==> config.mk <==
export PLATFORM = ihp-sg13g2
export DESIGN_NAME = vga_fb_arbiter
export DESIGN_NICKNAME = d
export VERILOG_FILES = /design/src/rtl/vga_fb_arbiter.sv
export SDC_FILE = /design/constraint.sdc
export NUM_CORES = 1
export LEC_CHECK = 0
export ABC_CLOCK_PERIOD_IN_PS = 1400
export BUFFER_PORTS_ARGS = -buffer_cell sg13g2_buf_2
export CORE_UTILIZATION = 35
export CTS_BUF_LIST = sg13g2_buf_4
export CTS_CLUSTER_DIAMETER = 30
export DETAILED_ROUTE_END_ITERATION = 16
export MAX_ROUTING_LAYER = Metal4
export SLEW_MARGIN = 20
export SYNTH_ARGS = -nofsm -noshare
export SYNTH_HDL_FRONTEND = slang
export SYNTH_SLANG_ARGS = --single-unit
==> constraint.sdc <==
create_clock -name clk -period 1.4 [get_ports clk]
set_input_delay 0 -clock clk [delete_from_list [all_inputs] [get_ports clk]]
set_output_delay 0 -clock clk [all_outputs]
set_load 0.005 [all_outputs]
==> src/rtl/vga_fb_arbiter.sv <==
// Single-port framebuffer SRAM arbiter: real-time scanout prefetch FIFO vs. pixel writer.
// Optional VGA_FB_UNDERRUN_CNT_EN adds a saturating 16-bit underrun cycle counter output.
module vga_fb_arbiter #(
    parameter int ADDR_W       = 19,
    parameter int DATA_W       = 24,
    parameter int FRAME_PIXELS = 307200,
    parameter int FIFO_DEPTH   = 8,
    parameter int LOW_WATER    = 4
) (
    input  logic              clk,
    input  logic              rst,
    input  logic              frame_start,
    input  logic              pix_req,
    output logic [DATA_W-1:0] pix_data,
    output logic              underrun,
    input  logic              wr_valid,
    output logic              wr_ready,
    input  logic [ADDR_W-1:0] wr_addr,
    input  logic [DATA_W-1:0] wr_data,
    output logic              mem_en,
    output logic              mem_we,
    output logic [ADDR_W-1:0] mem_addr,
    output logic [DATA_W-1:0] mem_wdata,
    input  logic [DATA_W-1:0] mem_rdata
`ifdef VGA_FB_UNDERRUN_CNT_EN
    ,
    output logic [15:0]       underrun_cnt
`endif
);

    localparam int PTR_W  = $clog2(FIFO_DEPTH);
    localparam int CNT_W  = PTR_W + 1;
    localparam int CRED_W = CNT_W + 1;
    localparam logic [CNT_W-1:0]  FULL_C    = CNT_W'(FIFO_DEPTH);
    localparam logic [CRED_W-1:0] DEPTH_C   = CRED_W'(FIFO_DEPTH);
    localparam logic [CRED_W-1:0] LOW_C     = CRED_W'(LOW_WATER);
    localparam logic [ADDR_W-1:0] LAST_ADDR = ADDR_W'(FRAME_PIXELS - 1);

    typedef enum logic [1:0] {WAIT_FRAME, FETCH, DONE} state_t;

    state_t              state_reg, state_next;
    logic [ADDR_W-1:0]   rd_addr_reg;
    logic                inflight_reg;
    logic [DATA_W-1:0]   fifo_mem [FIFO_DEPTH];
    logic [PTR_W-1:0]    head_reg, tail_reg;
    logic [CNT_W-1:0]    count_reg;
    logic                underrun_reg;

    logic [CRED_W-1:0]   credit;
    logic                read_grant, write_grant;
    logic                fifo_empty, push, pop, underrun_hit;

    // An outstanding read already owns a FIFO slot, so it counts toward occupancy.
    assign credit       = {1'b0, count_reg} + CRED_W'(inflight_reg);
    assign fifo_empty   = (count_reg == '0);
    assign push         = inflight_reg && !frame_start;
    assign pop          = pix_req && !fifo_empty && !frame_start;
    assign underrun_hit = pix_req && fifo_empty && !frame_start;
    assign pix_data     = fifo_empty ? '0 : fifo_mem[head_reg];
    assign underrun     = underrun_reg;

    always_ff @(posedge clk) begin
        if (!rst)
            state_reg <= WAIT_FRAME;
        else
            state_reg <= state_next;
    end

    always_comb begin
        state_next = state_reg;
        if (frame_start)
            state_next = FETCH;
        else if (state_reg == FETCH && read_grant && rd_addr_reg == LAST_ADDR)
            state_next = DONE;
    end

    always_comb begin
        read_grant  = 1'b0;
        write_grant = 1'b0;
        mem_en      = 1'b0;
        mem_we      = 1'b0;
        mem_addr    = '0;
        mem_wdata   = '0;
        if (rst && state_reg == FETCH && credit < DEPTH_C && (credit < LOW_C || !wr_valid))
            read_grant = 1'b1;
        else if (rst && wr_valid)
            write_grant = 1'b1;
        if (read_grant) begin
            mem_en   = 1'b1;
            mem_addr = rd_addr_reg;
        end else if (write_grant) begin
            mem_en    = 1'b1;
            mem_we    = 1'b1;
            mem_addr  = wr_addr;
            mem_wdata = wr_data;
        end
        wr_ready = write_grant;
    end

    // frame_start also drops whatever read is in flight, including one issued this cycle.
    always_ff @(posedge clk) begin
        if (!rst || frame_start) begin
            head_reg     <= '0;
            tail_reg     <= '0;
            count_reg    <= '0;
            rd_addr_reg  <= '0;
            inflight_reg <= 1'b0;
            underrun_reg <= 1'b0;
        end else begin
            if (push)
                tail_reg <= tail_reg + 1'b1;
            if (pop)
                head_reg <= head_reg + 1'b1;
            count_reg    <= count_reg + CNT_W'(push) - CNT_W'(pop);
            inflight_reg <= read_grant;
            if (read_grant && rd_addr_reg != LAST_ADDR)
                rd_addr_reg <= rd_addr_reg + 1'b1;
            if (underrun_hit)
                underrun_reg <= 1'b1;
        end
    end

    always_ff @(posedge clk) begin
        if (rst && push)
            fifo_mem[tail_reg] <= mem_rdata;
    end

    always_ff @(posedge clk) begin
        if (rst && push && !pop)
            assert (count_reg != FULL_C);
    end

`ifdef VGA_FB_UNDERRUN_CNT_EN
    logic [15:0] underrun_cnt_reg;

    always_ff @(posedge clk) begin
        if (!rst)
            underrun_cnt_reg <= '0;
        else if (underrun_hit && underrun_cnt_reg != 16'hFFFF)
            underrun_cnt_reg <= underrun_cnt_reg + 16'd1;
    end

    assign underrun_cnt = underrun_cnt_reg;
`endif

endmodule

# After elaboration in Yosys (flattened, before gate mapping)
# Memories as Yosys holds them, arrays and structs flattened. A register that Yosys moved wholly into a read port is not among the register bits.
# Cells that the tools add are included.
# Widths: inputs -> output; s select.
# op_classes
n_addsub	6
order_cmp	2
n_eq_ne	3
muxes	17
n_bitwise	1
n_reduce_logical	22
# ops
op	count
$mux 24	3
$mux 19	2
$add 19x1->19 const B	1
$eq 19x19->1 const B	1
$ne 19x19->1 const B	1
$logic_and 1x1->1	13
$mux 1	10
$add 3x1->3 const B	2
$mux 3	2
$add 4x1->5	1
$lt 5x3->1 const B	1
$lt 5x4->1 const B	1
$add 4x1->4	1
$logic_not 1->1	4
$logic_not 4->1	1
$sub 4x1->4	1
$eq 2x1->1 const B	1
$logic_or 1x1->1	2
$reduce_bool 2->1	1
$reduce_or 2->1	1
$not 1->1	1
# totals
ff_bits	33
ramBits	192
in_bits	72
output_inout_bits	71
word_cells	60
memories	1
# mem_list
name	words	word_bits	read_ports	rd_ports_with_merged_regs	write_ports	line_no	source
fifo_mem	8	24	1	1	1	44	logic [DATA_W-1:0] fifo_mem [FIFO_DEPTH];

# Longest topological paths before layout
# Gate-level depths: netlist (run 1).
# depth
ltp_word	9
depth_mapped	9
depth_no_buf	5

# Worst setup path after synthesis (run 1)
# Ideal clock, no wire load.
# synth_path
kind	register to register
from	register inflight_reg
to	memory fifo_mem[7][10]
setup_time_ns	0.122
t_arrival_ns	1.065
required_ns	1.278
setup_slack_ns	0.213
path_stages_with_launch	8
n_path_buf	3
synth_period_minus_slack_ns	1.187
path_cell_list	dfrbpq_1 > buf_8 > nor2b_2 > nand3_1 > nor3_1 > buf_4 > buf_16 > mux2_1
# synth_via
elab_chain_cells	4
# synth_lines
item	line_no	source
start, declared	43	logic inflight_reg;
start signal, assigned	115	inflight_reg <= read_grant;
$logic_and 1x1->1	56	assign push = inflight_reg && !frame_start;
$logic_and 1x1->1	-	
$mux 1	124	if (rst && push)
$mux 1 (not written as such)	125	fifo_mem[tail_reg] <= mem_rdata;
end, declared	44	
# No other way between the ends.

# Worst setup path after layout (run 1)
# layout_path
from	register count_reg[2]
to	output port mem_addr[17]
# layout_via
elab_chain_cells	7
elab_cells_between_ends	10
classes_between	1 x add/sub; 2 x order compare; 4 x mux; 3 x reduce/logical
# layout_lines
item	line_no	source
start, declared	46	logic [CNT_W-1:0] count_reg;
start signal, assigned	114	count_reg <= count_reg + CNT_W'(push) - CNT_W'(pop);
$add 4x1->5 (*)	54	assign credit = {1'b0, count_reg} + CRED_W'(inflight_reg);
$lt 5x4->1 or $lt 5x3->1 (tied branches)	84	if (rst && state_reg == FETCH && credit < DEPTH_C && (credit < LOW_C || !wr_valid))
$logic_and 1x1->1 or $logic_or 1x1->1 (tied branches)	84	
$logic_and 1x1->1 (*)	84	
$mux 1	84	
$mux 19	91	end else if (write_grant) begin
$mux 19 (*)	88	if (read_grant) begin
end, declared	22	output logic [ADDR_W-1:0] mem_addr,
# Mark *: on every way between the ends. The rest lies on a longest branch, timed or not.

==> flow_summary_export.csv, run 1 <==
group,metric,value,unit
run_status,status,"complete, but fails checks",
run_status,violations,"max-fanout violations, negative setup slack",
clock_network,clock-sinks,228,
yosys,ys_seq_area_share,54.6,%
sta,final.setup.tns,-135,ps
sta,period_needed,1430,ps
global_route,grt_antenna_before_repair,0,
layout,diodes,0,
drt,viasPerCell,5.27,
power,leakagePower,2.11,µW
sta,finalCritPeriodShare,102,%
floorplanning,chipWidth,277,µm
drt,routed-via-count,7662,
drt,antenna_violating_nets_post_route,0,
critical_path,cp_slowest_cell,"dfrbpq_2",
layout,largest_reg_flops,192,
layout,layout-drive-gt1-share,27.0,%
floorplanning,initial_core_util,35.6,%
floorplanning,die-area,0.0767,mm²
layout,nets,1473,
yosys,yosysWarningCount,1,
clock_network,clk_latency,420,ps
drt,routedWlPerCell,26.2,µm
global_route,grt.overflow.total,0,
clock_network,htree_levels,4,
sta,holdWs,105,ps
clock_network,cts_root_buf,"buf_4",
critical_path,cp.required,1400,ps
clock_network,clkTransAtPathRegs,40,ps
drt,routed_wl,38100,µm
critical_path,crit_top_cell,"buf_2",
clock_network,cts_buffer_depth,3,
sta,hold_viol,0,
global_route,grt_max_degree,17,
layout,finish.utilization,46.2,%
placed_design,gp_congestion,0.734,
critical_path,cp_cell_sequence,"or2_1 -> nand4_1 -> buf_4 -> a21oi_2 -> buf_1 -> buf_2 -> buf_8 -> a22oi_1 -> inv_1 -> buf_2",
placed_design,hpwl,27300,µm
floorplanning,rows,63,
critical_path,path_max_fanout,8,
drt,wl_metal3,17400,µm
critical_path,endpoint_kind,"output port",
global_route,grt_pass1_wl,58500,µm
sta,fin_ws,-27.3,ps
placed_design,dpl_cell_area,0.0232,mm²
drt,first_pass_iters,5,
placed_design,dp_cells,1248,
sta,setup_viol_count_final,12,
min_path,min_path_type,"primary input to register",
sta,fmax,701,MHz
sta,drv_fanout,1,
yosys,postSynthAreaPerCell,23.6,µm²
sta,rsz0062_at_grt,"true",
floorplanning,die_height,277,µm
yosys,synth_cell_types,36,
drt,post-route-drc-count,0,
power,ir_worst_vdd,0.0120,V
sta,relSlewSlack,87.8,%
placed_design,port-buffer-count,142,
floorplanning,core_region_area,0.0575,mm²
clock_network,cts_buffers,87,
layout,layoutNonFillerInstCount,1454,
run,max-cap-violations,0,
yosys,synth_ff_type,"dfrbpq_1",
critical_path,crit_path_max_incr_delay,190,ps
global_route,grt_pass1_vias,8497,
layout,stdcell_area,0.0266,mm²
sta,drv_slew,0,
global_route,grt.total_usage,9.00,%
clock_network,cts_tree,"built",
sta,finalClockSkew,21.5,ps
drt,dr.first_iter.drc_count,243,
yosys,synth_area,0.0205,mm²
yosys,synth_seq_cells,228,
drt,drt-metal2-wl,20400,µm
floorplanning,tap_cells,0,
yosys,syn_inst,869,
drt,metal4_length,386,µm
sta,worst_pin_slew,306,ps
critical_path,critPathLaunchType,"register",
floorplanning,io_pins,143,
layout,fillers,3236,
layout,syn_to_final_growth,29.9,%
critical_path,crit_arrival,1430,ps
power,p_per_area,547,mW/mm²
critical_path,critical_path_class,"register to output port",
[synthesized netlist by cell type (9+ instances only)]
cell / instances / area, µm²
a21oi_1: 39 / 354
a22oi_1: 19 / 206
and2_1: 35 / 318
buf_1: 46 / 334
buf_2: 27 / 245
buf_8: 15 / 354
dfrbpq_1: 228 / 11200
inv_1: 33 / 180
mux2_1: 196 / 3560
mux4_1: 48 / 1830
nand2_1: 35 / 254
nand2b_1: 27 / 245
nand3_1: 19 / 172
nor2_1: 24 / 174
xnor2_1: 9 / 131
[per-layer routing]
| metal | vias up | global-route usage (%) | part of all wire (%) |
|---|---|---|---|
| Metal5 | - | - | 0 |
| Metal4 | 0 | 0 | 1.0 |
| Metal3 | 80 | 10.9 | 46 |
| Metal2 | 3389 | 15.6 | 53 |
| Metal1 | 4193 | - | - |
[path summary, 6_finish.rpt]
kind	start	endpoint	slack (ps)	cells after the start
worst max-delay path	count_reg[2]	mem_addr[17]	-30	10
worst min-delay path	rst	fifo_mem[0][23]	110	5
worst max register to register	inflight_reg	fifo_mem[6][5]	60	6
worst min register to register	underrun	underrun	300	2
[critical path: cells and delay by family (launching register included)]
family | cells | cell delay (ps)
buffers and inverters | 6 | 480
DFF | 1 | 190
and+or+nand+nor | 2 | 190
AOI/OAI and AO/OA | 2 | 150
[cells by family (layout without fill, tap and decap cells)]
logic type	Yosys count	in the layout	share of synthesized area, %
other	1	228	0.0354
xor gates and xnor gates	14	14	0.993
AOI/OAI and AO/OA	73	73	3.60
buffers and inverters	130	488	6.52
DFF	228	228	54.6
muxes	244	244	26.3
and+or+nand+nor	179	179	7.99
[cell type report]
class / count / area (µm²) / area share, %
tie: 228 / 1650 / 6.22
inverter: 33 / 180 / 0.676
timing repair buffer: 313 / 3730 / 14.0
multi-input combinational: 510 / 8080 / 30.4
clock buffer: 97 / 1410 / 5.30
clock inverter: 45 / 352 / 1.32
sequential: 228 / 11200 / 42.1
[metrics by stage]
step,worst slack (ps),total power [µW]
6_report,-27.3,14500
5_1_grt,-165,15000
4_1_cts,-65.5,14500
3_5_place_dp,-17.8,9720
3_3_place_gp,-22.6,9700
2_1_floorplan,213,9530
[layout by cell type (no fill, tap or decap), types with 2 or more instances in the layout]
master,instances
a21o_1,7
a21oi_1,27
a21oi_2,13
a221oi_1,2
a22oi_1,19
and2_1,34
and3_1,4
buf_1,55
buf_16,7
buf_2,176
buf_4,112
buf_8,30
dfrbpq_1,220
dfrbpq_2,8
dlygate4sd3_1,30
inv_1,47
inv_2,17
inv_4,14
mux2_1,196
mux4_1,48
nand2_1,34
nand2b_1,27
nand3_1,19
nand4_1,7
nor2_1,23
nor2b_1,2
nor2b_2,2
nor3_2,5
nor4_1,4
nor4_2,4
o21ai_1,5
or2_1,2
or3_1,4
tiehi,228
xnor2_1,9
xor2_1,5
[power breakdown]
group	switching (µW)	internal [µW]	total, µW
Clock	2060	2700	4770
Sequential	47.8	8990	9040
Combinational	322	411	733
Total	2430	12100	14500
[what timing repair did]
item / in CTS / in global routing
endpoints found under the hold margin: 203 / 0
hold buffers: 30 / 0
gates resized for setup: 47 / 71
pin swaps: 21 / 21
setup endpoints to repair: 83 / 159
setup buffers: 17 / 20
(Power assumes the default switching activity.)
==> run 2: changes to the inputs <==
==> constraint.sdc (replaced) <==
create_clock -name clk -period 1.4 [get_ports clk]
set_input_delay 0 -clock clk [delete_from_list [all_inputs] [get_ports clk]]
set_output_delay 0 -clock clk [all_outputs]
set_load 0.01 [all_outputs]
==> flow_summary_export.csv, run 2 (synthesis results as in run 1) <==
group,metric,value,unit
run_status,status,"complete, but fails checks",
run_status,violations,"max-fanout violations, negative setup slack",
drt,viasPerCell,5.25,
critical_path,cp_cell_sequence,"or2_1 -> nand4_1 -> buf_2 -> a21oi_2 -> buf_2 -> buf_2 -> a22oi_1 -> inv_1 -> buf_2",
sta,hold_viol,0,
floorplanning,chipWidth,277,µm
placed_design,hpwl,26900,µm
min_path,hold_depth,3,
power,ir_worst_vdd,0.00489,V
min_path,min_path_type,"primary input to register",
sta,drv_fanout,1,
run,max-cap-violations,0,
sta,period_needed,1440,ps
sta,setup_viol_count_final,35,
clock_network,cts_root_buf,"buf_4",
floorplanning,die_height,277,µm
power,p_per_area,545,mW/mm²
min_path,whs_endpoint,"fifo_mem[5][21]",
critical_path,timing.rr.end,"fifo_mem[6][22]",
drt,routed_wl,37900,µm
drt,dr.first_iter.drc_count,275,
layout,layout-drive-gt1-share,26.7,%
sta,fmax,693,MHz
layout,multi_input_area,0.00810,mm²
clock_network,cts_buffers,86,
drt,routedWlPerCell,26.3,µm
floorplanning,tap_cells,0,
min_path,worstHoldStart,"mem_rdata[21]",
sta,rsz0062_at_grt,"true",
global_route,grt.total_usage,8.90,%
global_route,grt_pass1_vias,8410,
global_route,grt_pass1_wl,58000,µm
critical_path,crit_buf_inv,5,
drt,antenna_violating_nets_post_route,0,
critical_path,rrSetupSlack,20,ps
sta,final.setup.tns,-634,ps
placed_design,gp_congestion,0.740,
critical_path,critical_path_class,"register to output port",
sta,fin_ws,-43.2,ps
layout,diodes,0,
floorplanning,rows,63,
clock_network,cts_buffer_depth,3,
critical_path,path_max_fanout,4,
critical_path,worstRegToRegCells,6,
critical_path,crit_path_max_incr_delay,190,ps
layout,syn_to_final_growth,29.4,%
sta,relSlewSlack,88.6,%
global_route,grt_max_degree,17,
layout,nets,1464,
layout,largest_reg_flops,192,
global_route,grt.overflow.total,0,
clock_network,clk_latency,430,ps
critical_path,cp.required,1400,ps
layout,seq_area,0.0112,mm²
critical_path,crit_arrival,1440,ps
critical_path,endpoint_kind,"output port",
clock_network,cts_tree,"built",
layout,fillers,3249,
critical_path,crit_top_cell,"buf_2",
layout,final_cell_mix,"tiehi (228), dfrbpq_1 (221), mux2_1 (196)",
drt,routed-via-count,7578,
critical_path,cp_slowest_cell,"dfrbpq_2",
sta,finalCritPeriodShare,103,%
sta,drv_slew,0,
layout,final_common_cell,"tiehi",
sta,finalClockSkew,15.0,ps
clock_network,htree_levels,4,
clock_network,clkTransAtPathRegs,40,ps
clock_network,clock-sinks,228,
critical_path,critPathLaunchType,"register",
power,leakagePower,2.11,µW
drt,first_pass_iters,4,
critical_path,cp_top_family,"buffers and inverters",
floorplanning,initial_core_util,35.6,%
floorplanning,core_region_area,0.0575,mm²
layout,finish.utilization,46.1,%
drt,post-route-drc-count,0,
sta,worst_pin_slew,286,ps
floorplanning,io_pins,143,
critical_path,r2r-start,"inflight_reg",
placed_design,port-buffer-count,142,
global_route,grt_antenna_before_repair,0,
floorplanning,die-area,0.0767,mm²
## run 2: cell types whose count changed in the layout (fill, tap and decap cells not counted), sizes merged
cell / before / now
buf: 380 / 374
dlygate4sd3: 30 / 28
inv: 78 / 75
## run 2: layer usage
| layer | global-route usage [%] | share of wire (%) | wire length, µm | up-vias |
|---|---|---|---|---|
| Metal5 | - | 0 | 0 | - |
| Metal3 | 10.4 | 44 | 16800 | 50 |
| Metal4 | 0 | 0.61 | 232 | 0 |
| Metal1 | - | - | - | 4163 |
| Metal2 | 15.8 | 55 | 20900 | 3365 |
## run 2: stage by stage
| stage | instance area, µm² | setup slack (ps) | power [µW] | hold WS (ps) | cells |
|---|---|---|---|---|---|
| final | 26500 | -43.2 | 14400 | 196 | 1443 |
| after CTS | 25900 | -69.2 | 14500 | 165 | 1422 |
| after global placement | 23300 | 27.6 | 9710 | 195 | 1237 |
| after detailed placement | 23300 | 11.3 | 9720 | 195 | 1237 |
| after floorplan | 22100 | 213 | 9540 | 70.7 | 1096 |
| after global routing | 26500 | -168 | 14900 | 148 | 1443 |
## run 2: how the worst max path moves through the flow
stage | endpoint | startpoint | cells past startpoint
floorplan | fifo_mem[7][10] | inflight_reg | 7
global route | mem_addr[12] | count_reg[2] | 9
detailed placement | rd_addr_reg[18] | rd_addr_reg[5] | 7
global placement | rd_addr_reg[18] | rd_addr_reg[5] | 7
finish | mem_addr[15] | count_reg[2] | 9
CTS | mem_addr[15] | count_reg[2] | 8
## run 2: report_power, final
part           internal, µW  switching, µW
Clock                  2670           2020
Sequential             8990           46.5
Combinational           388            329
## run 2: worst register-to-register path, stage delays in order (launching register included)
cell	delay, ps
dfrbpq_1	210
nor2b_2	140
nand2_1	150
nor4_1	200
buf_4	210
buf_4	180
mux2_1	180
## run 2: area by class of cell
type	instances	share of cell area, %
flip-flops and latches	228	42.2
multi-input cells	510	30.6
repair buffers	305	13.9
tie cells	228	6.24
clock buffers	97	5.31
clock inverters	42	1.16
inverters	33	0.678
## run 2: repair_timing
action,4_1_cts,5_1_grt
endpoints found under the hold margin,202,0
resized for setup,58,53
setup buffers,18,21
endpoints found under the setup margin,69,126
pin swaps,44,19
hold buffers,28,0
==> run 3: changes to the inputs <==
Settings changed: ABC_AREA from default to 1, REMOVE_ABC_BUFFERS from default to 1, SLEW_MARGIN 20 to default.
==> flow_summary_export.csv, run 3 <==
group,metric,value,unit
run_status,status,"complete, but fails checks",
run_status,violations,"max-fanout violations, negative setup slack",
yosys,synth.top_cell.area_share,54.9,%
placed_design,post-place-ws,103,ps
power,switching_share,16.7,%
global_route,grt_antenna_before_repair,0,
placed_design,gp_congestion,0.703,
yosys,yosysTopAreaCell,"dfrbpq_1",
yosys,synth_area,0.0203,mm²
yosys,synth_common_cells,"o21ai_1 (313), nand2_1 (256), dfrbpq_1 (228)",
floorplanning,die_height,276,µm
drt,routedWlPerCell,21.5,µm
yosys,syn_inst,1312,
floorplanning,initial_core_util,35.5,%
sta,hold_viol,0,
power,power,14400,µW
yosys,synth_ff_type,"dfrbpq_1",
layout,finish.utilization,47.8,%
sta,setup_viol_count_final,2,
yosys,yosysWarningCount,1,
sta,worst_pin_slew,242,ps
critical_path,crit_arrival,1400,ps
sta,drv_fanout,1,
layout,final_common_cell,"o21ai_1",
layout,diodes,0,
clock_network,cts_buffers,86,
layout,syn_to_final_growth,34.7,%
drt,drt-metal2-wl,22700,µm
layout,nets,1954,
layout,fillers,3425,
layout,final_cell_mix,"o21ai_1 (313), nand2_1 (233), tiehi (228)",
sta,finalCritPeriodShare,100,%
sta,relSlewSlack,90.4,%
global_route,grt.total_usage,9.70,%
critical_path,cp-endpoint,"pix_data[20]",
power,leakagePower,2.01,µW
critical_path,crit_path_max_incr_delay,230,ps
drt,viasPerCell,5.20,
critical_path,crit_buf_inv,5,
critical_path,critical_path_class,"register to output port",
floorplanning,chipWidth,276,µm
drt,post-route-drc-count,0,
sta,fin_ws,-3.70,ps
floorplanning,core_region_area,0.0573,mm²
sta,rsz0062_at_grt,"true",
clock_network,clock-sinks,228,
global_route,grt.overflow.total,0,
yosys,yosysMostFrequentCell,"o21ai_1",
drt,highest_layer,"Metal4",
sta,period_needed,1400,ps
critical_path,timing.rr.end,"rd_addr_reg[18]",
power,clkPwrFrac,32.6,%
yosys,postSynthAreaPerCell,15.5,µm²
clock_network,clkTransAtPathRegs,40,ps
sta,final.setup.tns,-5.03,ps
drt,routed-via-count,10044,
critical_path,critPathLaunchType,"register",
min_path,min_path_type,"primary input to register",
power,p_comb_share,4.8,%
floorplanning,io_pins,143,
drt,metal4_length,844,µm
critical_path,cp.required,1400,ps
layout,layout-drive-gt1-share,22.4,%
run,max-cap-violations,0,
layout,largest_reg_flops,192,
yosys,synth_area_leaders,"dfrbpq_1 (55%), o21ai_1 (14%), nand2_1 (9.1%)",
yosys,synth_seq_cells,228,
global_route,grt_pass1_wl,65000,µm
sta,finalClockSkew,11.0,ps
floorplanning,rows,63,
clock_network,cts_root_buf,"buf_4",
critical_path,r2r-start,"count_reg[3]",
power,seqPwrFrac,62.6,%
clock_network,htree_levels,4,
drt,wl_metal3,17900,µm
critical_path,rrSetupSlack,80,ps
clock_network,cts_buffer_depth,3,
yosys,ys_seq_area_share,54.9,%
drt,antenna_violating_nets_post_route,0,
sta,holdWs,80.4,ps
sta,fmax,712,MHz
drt,dr.first_iter.drc_count,420,
critical_path,cp_cell_sequence,"inv_4 -> buf_16 -> buf_16 -> buf_16 -> o21ai_1 -> o21ai_1 -> o21ai_1 -> a21oi_2 -> buf_2",
placed_design,hpwl,30400,µm
floorplanning,tap_cells,0,
critical_path,cp_top_family,"buffers and inverters",
floorplanning,die-area,0.0762,mm²
placed_design,port-buffer-count,142,
power,p_per_area,525,mW/mm²
global_route,grt_pass1_vias,10457,
sta,drv_slew,0,
drt,routed_wl,41500,µm
power,p_int,12000,µW
power,ir_worst_vdd,0.0106,V
clock_network,cts_tree,"built",
critical_path,cp_slowest_cell,"dfrbpq_2",
clock_network,clk_latency,410,ps
critical_path,worstRegToRegCells,10,
global_route,grt_max_degree,17,
critical_path,path_max_fanout,8,
critical_path,endpoint_kind,"output port",
critical_path,cp.depth,9,
drt,first_pass_iters,4,
yosys,synth_cell_types,26,
power,p_sw,2400,µW
-- run 3: cell count changes after synthesis, sizes merged, moves of 48 or more --
cell,change
o21ai,+308
nand2,+223
mux2,-172
inv,+84
a21oi,+50
mux4,-48
-- run 3: final cells by class --
type / instances / area, µm² / area share [%]
clock buffer: 97 / 1410 / 5.14
tie: 228 / 1650 / 6.04
sequential: 228 / 11200 / 40.8
clock inverter: 42 / 310 / 1.13
multi-input combinational: 873 / 7960 / 29.1
inverter: 117 / 697 / 2.54
timing repair buffer: 348 / 4170 / 15.2
-- run 3: worst reg2reg max path: cells and delay by family, from the launching register on --
family / cells / stage delay [ps]
AND/OR/NAND/NOR: 8 / 810
buffers and inverters: 2 / 210
flip-flops: 1 / 190
-- run 3: how the worst min path moves through the flow --
stage                from      endpoint  slack, ps  depth (start not counted)
2_1_floorplan  wr_data[0]  mem_wdata[0]         70                          1
3_3_place_gp   wr_data[0]  mem_wdata[0]        200                          3
3_5_place_dp   wr_data[5]  mem_wdata[5]        200                          3
4_1_cts          wr_valid  inflight_reg          2                          7
5_1_grt          wr_valid  inflight_reg         70                          8
6_report         wr_valid  inflight_reg         80                          8
-- run 3: logic make-up after synthesis --
| kind of cell | synth area share, % |
|---|---|
| other | 0.0357 |
| buffers and inverters | 7.32 |
| xor gates and xnor gates | 0.286 |
| AOI/OAI and AO/OA | 19.3 |
| muxes | 2.14 |
| and+or+nand+nor | 16.0 |
| DFF | 54.9 |
-- run 3: what timing repair did --
item / CTS / global route
setup buffers: 8 / 20
setup endpoints to repair: 69 / 76
endpoints found under the hold margin: 206 / 0
pin swaps: 10 / 23
hold buffers: 27 / 0
resized for setup: 99 / 119
-- run 3: power by group through the flow --
stage | sequential, µW | clock (µW) | combinational [µW]
2_1_floorplan | 9080 | 0 | 323
3_3_place_gp | 9090 | 0 | 500
3_5_place_dp | 9090 | 0 | 510
4_1_cts | 9000 | 4730 | 581
5_1_grt | 9000 | 5110 | 761
6_report | 9000 | 4680 | 691
-- run 3: routing by layer --
| layer | vias up | track usage, % |
|---|---|---|
| Metal5 | - | - |
| Metal2 | 4425 | 16.9 |
| Metal3 | 132 | 11.5 |
| Metal1 | 5487 | - |
| Metal4 | 0 | 0.130 |
-- run 3: metrics by stage --
| stage | std cells | cell area (µm²) |
|---|---|---|
| finish | 1933 | 27400 |
| global route | 1933 | 27400 |
| detailed placement | 1739 | 23600 |
| floorplan | 1446 | 21100 |
| CTS | 1913 | 26300 |
| global placement | 1739 | 23600 |
